**src/rtl/alu_seq_pkg.sv**
```systemverilog
// rtl/alu_seq_pkg.sv - shared types and constants for the ALU operand sequencer
//
// Contents:
//   state_t        entry-stage state (WAIT_A, WAIT_B, WAIT_OP, SHOW)
//   OP_*           OpCode encodings understood by the downstream ALU
//   FLAG_*         bit positions inside the {N,Z,C,V,P} flags word
//   state_onehot   maps a state to its one-hot LED pattern
package alu_seq_pkg;

  typedef enum logic [1:0] {
    WAIT_A  = 2'd0,
    WAIT_B  = 2'd1,
    WAIT_OP = 2'd2,
    SHOW    = 2'd3
  } state_t;

  localparam logic [1:0] OP_SUB = 2'b00;
  localparam logic [1:0] OP_ADD = 2'b01;
  localparam logic [1:0] OP_OR  = 2'b10;
  localparam logic [1:0] OP_AND = 2'b11;

  localparam int FLAG_N = 4;
  localparam int FLAG_Z = 3;
  localparam int FLAG_C = 2;
  localparam int FLAG_V = 1;
  localparam int FLAG_P = 0;

  // Encoding order of state_t matches LED order, so the one-hot is a shift.
  function automatic logic [3:0] state_onehot(input state_t s);
    return 4'b0001 << s;
  endfunction

endpackage

```
**src/rtl/btn_edge_sync.sv**
```systemverilog
// rtl/btn_edge_sync.sv - button synchronizer with single-cycle rising-edge pulse
//
// Ports:
//   clk        system clock
//   reset      asynchronous, active-high reset
//   btn_in     debounced button level, asynchronous to clk
//   pulse_out  one-cycle pulse per press, SYNC_STAGES cycles after btn_in rises
module btn_edge_sync #(
  parameter int SYNC_STAGES = 2
) (
  input  logic clk,
  input  logic reset,
  input  logic btn_in,
  output logic pulse_out
);

  logic [SYNC_STAGES-1:0] sync_q;
  logic                   prev_q;

  always_ff @(posedge clk or posedge reset) begin
    if (reset) begin
      sync_q <= '0;
      prev_q <= 1'b0;
    end else begin
      sync_q <= {sync_q[SYNC_STAGES-2:0], btn_in};
      prev_q <= sync_q[SYNC_STAGES-1];
    end
  end

  // High only on the first synchronized cycle of a press; holding gives nothing more.
  assign pulse_out = sync_q[SYNC_STAGES-1] & ~prev_q;

endmodule

```
**src/rtl/alu_operand_sequencer.sv**
```systemverilog
// rtl/alu_operand_sequencer.sv - operand/opcode entry sequencer feeding the 4-op ALU
//
// Ports:
//   clk, reset          system clock, asynchronous active-high reset
//   data_in             switch bus: operand value, or OpCode in bits [1:0]
//   enter_btn/undo_btn  debounced button levels, asynchronous to clk
//   alu_result/flags    combinational result and {N,Z,C,V,P} from the ALU
//   op_a/op_b/opcode    registered ALU inputs
//   result_q/flags_q    captured ALU outputs, result_valid while they match op_a/op_b/opcode
//   disp_value          data_in while entering, result_q in SHOW
//   stage_leds          one-hot state: bit0=WAIT_A .. bit3=SHOW
module alu_operand_sequencer #(
  parameter int M           = 8,
  parameter int SYNC_STAGES = 2
) (
  input  logic         clk,
  input  logic         reset,
  input  logic [M-1:0] data_in,
  input  logic         enter_btn,
  input  logic         undo_btn,
  input  logic [M-1:0] alu_result,
  input  logic [4:0]   alu_flags,
  output logic [M-1:0] op_a,
  output logic [M-1:0] op_b,
  output logic [1:0]   opcode,
  output logic [M-1:0] result_q,
  output logic [4:0]   flags_q,
  output logic         result_valid,
  output logic [M-1:0] disp_value,
  output logic [3:0]   stage_leds
);

  import alu_seq_pkg::*;

  logic enter_pulse;
  logic undo_pulse;
  logic enter_ev;
  logic undo_ev;

  state_t       state_q;
  logic [M-1:0] op_a_q;
  logic [M-1:0] op_b_q;
  logic [1:0]   opcode_q;
  logic [M-1:0] res_q;
  logic [4:0]   flg_q;
  logic         valid_q;

  btn_edge_sync #(.SYNC_STAGES(SYNC_STAGES)) u_enter_sync (
    .clk       (clk),
    .reset     (reset),
    .btn_in    (enter_btn),
    .pulse_out (enter_pulse)
  );

  btn_edge_sync #(.SYNC_STAGES(SYNC_STAGES)) u_undo_sync (
    .clk       (clk),
    .reset     (reset),
    .btn_in    (undo_btn),
    .pulse_out (undo_pulse)
  );

  // Both buttons in the same cycle is ambiguous, so neither is acted on.
  assign enter_ev = enter_pulse & ~undo_pulse;
  assign undo_ev  = undo_pulse  & ~enter_pulse;

  always_ff @(posedge clk or posedge reset) begin
    if (reset) begin
      state_q  <= WAIT_A;
      op_a_q   <= '0;
      op_b_q   <= '0;
      opcode_q <= OP_SUB;
      res_q    <= '0;
      flg_q    <= '0;
      valid_q  <= 1'b0;
    end else begin
      case (state_q)
        WAIT_A: begin
          if (enter_ev) begin
            op_a_q  <= data_in;
            state_q <= WAIT_B;
          end
        end
        WAIT_B: begin
          if (enter_ev) begin
            op_b_q  <= data_in;
            state_q <= WAIT_OP;
          end else if (undo_ev) begin
            state_q <= WAIT_A;
          end
        end
        WAIT_OP: begin
          if (enter_ev) begin
            opcode_q <= data_in[1:0];
            state_q  <= SHOW;
          end else if (undo_ev) begin
            state_q <= WAIT_B;
          end
        end
        SHOW: begin
          // valid_q is still low on the first SHOW edge: the ALU has had a full
          // cycle on the new operands, so sample once and then hold.
          if (!valid_q) begin
            res_q <= alu_result;
            flg_q <= alu_flags;
          end
          if (enter_ev) begin
            state_q <= WAIT_A;
            valid_q <= 1'b0;
          end else if (undo_ev) begin
            state_q <= WAIT_OP;
            valid_q <= 1'b0;
          end else begin
            valid_q <= 1'b1;
          end
        end
      endcase
    end
  end

  assign op_a         = op_a_q;
  assign op_b         = op_b_q;
  assign opcode       = opcode_q;
  assign result_q     = res_q;
  assign flags_q      = flg_q;
  assign result_valid = valid_q;
  assign disp_value   = (state_q == SHOW) ? res_q : data_in;
  assign stage_leds   = state_onehot(state_q);

endmodule

```
**config.mk**
```make
export PLATFORM = asap7
export DESIGN_NAME = alu_operand_sequencer
export DESIGN_NICKNAME = d
export VERILOG_FILES = /design/src/rtl/alu_seq_pkg.sv /design/src/rtl/btn_edge_sync.sv /design/src/rtl/alu_operand_sequencer.sv
export SDC_FILE = /design/constraint.sdc
export NUM_CORES = 1
export LEC_CHECK = 0
export BUFFER_PORTS_ARGS = -buffer_cell BUFx2_ASAP7_75t_R
export CELL_PAD_IN_SITES_DETAIL_PLACEMENT = 2
export CELL_PAD_IN_SITES_GLOBAL_PLACEMENT = 2
export CORE_MARGIN = 1
export CORE_UTILIZATION = 33
export CORNER = BC
export DETAILED_ROUTE_END_ITERATION = 6
export GPL_TIMING_DRIVEN = 0
export HOLD_SLACK_MARGIN = 5.0
export PLACE_DENSITY_LB_ADDON = 0.12
export SLEW_MARGIN = 20
export SYNTH_ARGS = -nofsm -noshare
export SYNTH_HDL_FRONTEND = slang
export SYNTH_SLANG_ARGS = --single-unit
```
**constraint.sdc**
```tcl
# times in ps, capacitances in fF
create_clock -name clk -period 200 [get_ports clk]
set_clock_uncertainty 5 [all_clocks]
set_input_delay 40 -clock clk [delete_from_list [all_inputs] [get_ports clk]]
set_output_delay 40 -clock clk [all_outputs]
set_load 1 [all_outputs]
```
* Word-level counts from Yosys, hierarchy flattened
Cells that the tools add are included.
W data, S select, Z words.
** Cells by class
- Equality and inequality tests :: 7
- Shift operators :: 1
- Mux-type cells :: 11
- Bitwise operators :: 9
- Reduce and logical (&&, ||, !) cells :: 6
** Operators with widths (number)
- $mux W2 :: 7
- $ne A3 B3 Y1 const B :: 3
- $mux W8 :: 1
- $pmux W2 S4 :: 1
- $reduce_and A2 Y1 :: 4
- $not A1 Y1 :: 5
- $and A1 B1 Y1 :: 4
- $eq A2 B2 Y1 const B :: 2
- $reduce_and A4 Y1 :: 1
- $shl A1 B2 Y4 const A :: 1
- $eq A2 B1 Y1 const B :: 1
- $logic_not A2 Y1 :: 1
- $mux W1 :: 2
- $ne A2 B2 Y1 const B :: 1
** Word-level totals
- Register bits :: 40
- Input port bits :: 25
- Output and inout bits :: 44
- Word-level logic and storage cells :: 45

* Depth between registers and ports, before layout
Gate-level depths: netlist of run 1.
- Depth after elaboration :: 7
- Gate-level depth with buffers :: 6
- Mapped depth without buffers :: 4

* Modules after synthesis
Synthesis of run 1 repeated with hierarchy kept, for this count alone.
** Second synthesis, totals
- Cells, all modules :: 199
- Area total of the unflattened synthesis :: 29.029 µm²
** Modules (own cells, without submodules)
- alu_operand_sequencer :: times used 1, cells an instance 183, area an instance 26.054 µm², sequential area each 12.889 µm²
- btn_edge_sync :: times used 2, cells an instance 8, area an instance 1.487 µm², sequential area each 1.137 µm²

* Worst setup path after synthesis of run 1
Ideal clock, no wire load.
- Kind :: register to output
- From :: register state_q[0]
- To :: output port disp_value[3]
- Arrival time :: 137.9 ps
- Required time :: 155.0 ps
- Setup slack :: 17.1 ps
- Stages on the path, launching flop included :: 7
- Buffers on the path :: 2
- Cell sequence :: DFFASRHQNx1 OR2x2 BUFx6f INVx4 BUFx3 AND2x2 AO21x1
** Between the ends
- Word-level cells in the longest chain between the ends :: 2
** RTL lines
- start, declared :: RTL line alu_operand_sequencer.sv:40 : state_t state_q;
- start signal, assigned :: RTL line alu_operand_sequencer.sv:68 : state_q <= WAIT_A;
- start signal, assigned :: RTL line alu_operand_sequencer.sv:80 : state_q <= WAIT_B;
- start signal, assigned :: RTL line alu_operand_sequencer.sv:86 : state_q <= WAIT_OP;
- $eq A2 B2 Y1 :: RTL line alu_operand_sequencer.sv:126 : assign disp_value = (state_q == SHOW) ? res_q : data_in;
- $mux W8 :: RTL line alu_operand_sequencer.sv:126
- end, declared :: RTL line alu_operand_sequencer.sv:29 : output logic [M-1:0] disp_value,
No other way between the ends.

* Worst setup path in the final report of run 1
- From :: register state_q[1]
- To :: output port disp_value[3]
Same word-level chain as after synthesis.

==> flow_summary.toml, run 1 <==
[status]
status = "finished with violations"
failed_checks = "setup timing"

[floorplanning]
start_util_pct = 34.1
die_h_um = 11.1
io_pins = 69
die_area_um2 = 124
placementRows = 33
die_w_um = 11.1
core_area_um2 = 80.8

[sta]
holdWs_ps = 8.39
worst_pin_slew_ps = 142
max_freq_mhz = 4540
fin_tns_setup_ps = -169
hold_viol_final = 0
finalCritPeriodShare_pct = 110
slew_viol_final = 0
postLayoutSetupSlackWorst_ps = -20.3
rsz0062_at_grt = "yes"
slew_headroom_pct = 55.8
fin_crit_ps = 220
finalSetupViolations = 9

[route]
first_pass_iters = 3
m2Wirelength_um = 271
vias = 2236
avgViaCountPerCell = 5.59
drc = 0
drt_iter0_markers = 12
wl_m3_um = 356
ant_nets = 0
totalWireLength_um = 710
wl_m4_um = 48
wl_per_cell_um = 1.78

[setup_path]
reg2reg_slack_ps = 22
critPathMaxStageDelay_ps = 50
cp_data_required_time_ps = 155
path_class = "reg -> out"
crit_path_end_kind = "output port"
crit_start = "state_q[1]$_DFFE_PP0P_"
critPathBufInv = 3
cp.depth = 6
cp_max_fo = 7
reg2reg_depth = 7
cp-start-kind = "flip-flop"
reg2reg_from = "state_q[1]$_DFFE_PP0P_"
arrival_ps = 175
slowest_stage = "DFFASRHQNx1"
crit_family = "flip-flops"
path_cells = "OR2x6 -> INVx6 -> BUFx12f -> AND2x4 -> AO21x1 -> BUFx3"

[cells_and_area]
fill_cells = 596
final_cell_mix = "BUFx2 (82), AO21x1 (42), DFFASRHQNx1 (40), TIEHIx1 (40), INVx1 (37)"
fin_nets = 358
fin_cells = 400
diodes = 0
drive_above_1_share_pct = 49.1
finalCoreUtilization_pct = 49.7
finalInstanceArea_um2 = 40.2
final_common_cell = "BUFx2"
area_delta_synth_final_pct = 45.7

[global_route]
grt_pass1_wl_um = 1110
grtUsageTotal_pct = 7.19
grt_max_degree = 41
overflow = 0
grt_pass1_vias = 2253

[power_and_ir_drop]
fin_total_pwr_mw = 1.46
vdd_drop_max_v = 0.00634
powerDensity_nw_per_um2 = 36400
p_leak_nw = 19.7

[placed_design]
dpl.hpwl_um = 517
place_area_um2 = 36.2
gp_congestion = 0.513
pre_cts_ws_ps = -8.72
dp.cells = 366
port_buffers = 68

[yosys]
ys_seq_area_share_pct = 55.0
ys_ff_latch = 40
synthesis.area_um2 = 27.6
syn-mean-instance-area_um2 = 0.143
netlist_instances = 193
yosysWarnings = 1
synth_cell_types = 19

[clock_network]
cts.clk_slew.worst_paths_ps = 30
root_buffer = "BUFx2"
cts_tree = "built"
insertion_delay_ps = 40
cts.sinks = 40
clockBufferDepth = 2
numCtsBuffers = 5
cts_max_level = 2

[worst_hold_path]
hp-start = "data_in[7]"
whs_path_depth = 2
hp-class = "in -> reg"

[job]
drv_cap = 0
[worst paths after layout]
| check | end |
|---|---|
| setup / recovery | disp_value[3] |
| hold / removal | op_a[7]$_DFFE_PP0P_ |
| setup reg to reg | result_q[1]$_DFFE_PP0P_ |
| hold reg to reg | u_undo_sync.sync_q[1]$_DFF_PP0_ |
| max in group asynchronous | op_a[5]$_DFFE_PP0P_ |
| min in group asynchronous | u_undo_sync.sync_q[0]$_DFF_PP0_ |
[cell families (layout without fill, tap and decap cells)]
kind of cell           after synthesis  in the layout  share of synthesized area (%)
AO/OA/AOI/OAI                       79             79                           27.4
flip-flops                          40             40                           55.0
other                                1             40                          0.159
AND/OR/NAND/NOR                     22             22                           6.98
buffers and inverters               51            153                           10.5
[state kept, by name (all words and copies together), names as in the netlist]
name and count:
u_enter_sync.sync_q 2, result_q 8, state_q 2, u_undo_sync.sync_q 2, u_undo_sync.prev_q 1, op_b 8
u_enter_sync.prev_q 1, flags_q 5, op_a 8, result_valid 1, opcode 2
[timing repair]
action / 4_1_cts / 5_1_grt
setup buffers: 11 / 1
hold buffers: 4 / 13
endpoints found under the setup margin: 12 / 11
endpoints found under the hold margin: 2 / 13
gates resized for setup: 24 / 6
pin swaps: 2 / 1
[final cells by class]
type                    instances  area (um^2)  share of cell area (%)
plain buffers                   6        0.860                    2.14
inverters                      42         2.00                    4.97
clock inverters                 1       0.0729                   0.181
clock buffers                   7        0.714                    1.78
multi-input cells             101         10.2                    25.3
flip-flops and latches         40         15.2                    37.7
tie cells                      40         1.75                    4.35
well taps                      66         1.92                    4.79
repair buffers                 97         7.55                    18.8
[worst register-to-register path, delay by kind of cell (launching register included)]
family / cells / stage delay [ps]
buffers and inverters: 4 / 55
AO/OA/AOI/OAI: 1 / 21
AND/OR/NAND/NOR: 2 / 35
flip-flops: 1 / 50
[synthesized netlist by cell type, drive strengths merged]
cell,count,area share [%]
OR2,1,0.32
AOI21,1,0.42
NAND2,6,1.9
AND2,12,3.8
OAI21,1,0.42
OR3,2,0.63
AO22,1,0.53
TIEHI,1,0.16
AND3,1,0.32
INV,42,7.0
BUF,9,3.5
AO21,42,13
DFFASRHQN,40,55
OA21,31,11
OA211,3,1.3
[report_power, final]
group          total, mW  internal, mW  switching, mW
Combinational      0.756         0.433          0.324
Clock              0.186        0.0817          0.104
Sequential         0.522         0.481         0.0406
[per-layer routing]
| metal | GRT usage [%] | share of wire (%) | vias to the layer above |
|---|---|---|---|
| M7 | 0 | 0 | - |
| M6 | 0 | 0 | 0 |
| M5 | 2.54 | 4.6 | 0 |
| M4 | 3.04 | 6.8 | 38 |
| M3 | 15.2 | 50 | 103 |
| M2 | 14.3 | 38 | 1243 |
| M1 | - | - | 852 |
No activity file was read; power rests on OpenSTA's default activity.
==> run 2, diff against run 1 <==
RECOVER_POWER = 50   (was unset)
==> run 2 against run 1 <==
Net effect:
- the flow still finishes with violations (setup timing)
- combinational power about the same
- register-to-register slack about the same
- critical path depth unchanged
- wire length unchanged
- fmax unchanged
- first-iteration DRC count unchanged
- via count unchanged
==> flow_summary.toml, run 2 (same netlist as run 1, synthesis figures left out) <==
[floorplanning]
die_area_um2 = 124
start_util_pct = 34.1
io_pins = 69
die_w_um = 11.1
core_area_um2 = 80.8
die_h_um = 11.1
placementRows = 33

[clock_network]
cts.clk_slew.worst_paths_ps = 30
root_buffer = "BUFx2"
insertion_delay_ps = 40
clockBufferDepth = 2
cts_tree = "built"
cts_max_level = 2
numCtsBuffers = 5
cts.sinks = 40

[cells_and_area]
area_delta_synth_final_pct = 45.7
final_cell_mix = "BUFx2 (82), AO21x1 (42), DFFASRHQNx1 (40), TIEHIx1 (40), INVx1 (38)"
final_common_cell = "BUFx2"
diodes = 0
fin_cells = 400
finalCoreUtilization_pct = 49.7
fin_nets = 358
drive_above_1_share_pct = 48.8

[setup_path]
crit_path_end_kind = "output port"
arrival_ps = 175
reg2reg_depth = 7
rr_endpoint = "result_q[1]$_DFFE_PP0P_"
reg2reg_slack_ps = 22
path_class = "reg -> out"
cp_max_fo = 7
cp_data_required_time_ps = 155
reg2reg_from = "state_q[1]$_DFFE_PP0P_"
cp-start-kind = "flip-flop"

[power_and_ir_drop]
clockPowerShare_pct = 12.7
p_sw_uw = 468
fin_total_pwr_mw = 1.46
comb_power_share_pct = 51.6
seqPwrFrac_pct = 35.7
switching_share_pct = 32.0
powerDensity_nw_per_um2 = 36500
p_leak_nw = 19.7
power.internal_uw = 996
vdd_drop_max_v = 0.00635

[route]
first_pass_iters = 3
wl_per_cell_um = 1.78
drc = 0
totalWireLength_um = 710
avgViaCountPerCell = 5.59
vias = 2236
drt_iter0_markers = 12
ant_nets = 0

[job]
drv_cap = 0

[worst_hold_path]
whs_path_depth = 2
hold_end = "op_a[7]$_DFFE_PP0P_"
hp-class = "in -> reg"
hp-start = "data_in[7]"

[global_route]
grtUsageTotal_pct = 7.19
busiest_layer = "M3"
grt_max_degree = 41
grt_pass1_vias = 2253
m2_usage_pct = 14.3
grt_use_m4_pct = 3.04
grt_pass1_wl_um = 1110
grtUsagem3_pct = 15.2
overflow = 0

[sta]
rsz0062_at_grt = "yes"
fin_crit_ps = 220
fin_tns_setup_ps = -169
hold_viol_final = 0
slew_viol_final = 0
slew_headroom_pct = 17.9
max_freq_mhz = 4540
worst_pin_slew_ps = 263
finalCritPeriodShare_pct = 110
postLayoutSetupSlackWorst_ps = -20.3
finalSetupViolations = 9

[placed_design]
port_buffers = 68
dpl.hpwl_um = 517
dp.cells = 366
gp_congestion = 0.513
pre_cts_ws_ps = -8.72

[status]
status = "finished with violations"
failed_checks = "setup timing"
-- run 2: power by group through the flow --
stage | sequential [mW] | combinational [mW] | clock (mW)
final | 0.523 | 0.756 | 0.186
after global routing | 0.530 | 0.801 | 0.195
after CTS | 0.523 | 0.748 | 0.188
after detailed placement | 0.542 | 0.686 | 0
after global placement | 0.540 | 0.676 | 0
after floorplan | 0.534 | 0.473 | 0
-- run 2: cell type report --
| class | instances | area [um^2] |
|---|---|---|
| fill | 597 | 40.6 |
| multi-input combinational | 101 | 10.2 |
| inverter | 42 | 1.98 |
| buffer | 6 | 0.860 |
| tap | 66 | 1.92 |
| timing repair buffer | 97 | 7.55 |
| sequential | 40 | 15.2 |
| tie | 40 | 1.75 |
| clock inverter | 1 | 0.0729 |
| clock buffer | 7 | 0.714 |
-- run 2: through the flow --
stage | hold slack, ps | area [um^2]
3_5_place_dp | 26.3 | 36.2
4_1_cts | 5.49 | 38.8
3_3_place_gp | 26.1 | 36.2
2_1_floorplan | 25.0 | 29.3
5_1_grt | 6.60 | 40.2
6_report | 8.39 | 40.2
-- run 2: repair_timing --
action	4_1_cts	5_1_grt
endpoints found under the setup margin	12	11
cloned	0	0
pin swaps	2	1
endpoints found under the hold margin	2	13
resized for setup	24	6
hold buffers	4	13
setup buffers	11	1
-- run 2: worst max path at each step --
stage / depth (start not counted) / startpoint / end / slack [ps]
after detailed placement: 7 / state_q[0]$_DFFE_PP0P_ / disp_value[3] / -9
final: 6 / state_q[1]$_DFFE_PP0P_ / disp_value[3] / -20
after global placement: 7 / state_q[0]$_DFFE_PP0P_ / disp_value[3] / -8
after global routing: 6 / state_q[1]$_DFFE_PP0P_ / disp_value[3] / -27
after CTS: 6 / state_q[0]$_DFFE_PP0P_ / disp_value[3] / -20
after floorplan: 6 / state_q[0]$_DFFE_PP0P_ / disp_value[3] / 17
-- run 2: worst max-delay path, cell delays in order (launching register included) --
cell	delay, ps
DFFASRHQNx1	50
OR2x6	22
INVx6	6
BUFx12f	13
AND2x4	13
AO21x1	16
BUFx3	13
-- run 2: per-layer routing --
layer / up-vias / wire [um]
M6: 0 / 0
M5: 0 / 33
M1: 852 / -
M4: 38 / 48
M3: 103 / 356
M7: - / 0
M2: 1243 / 271
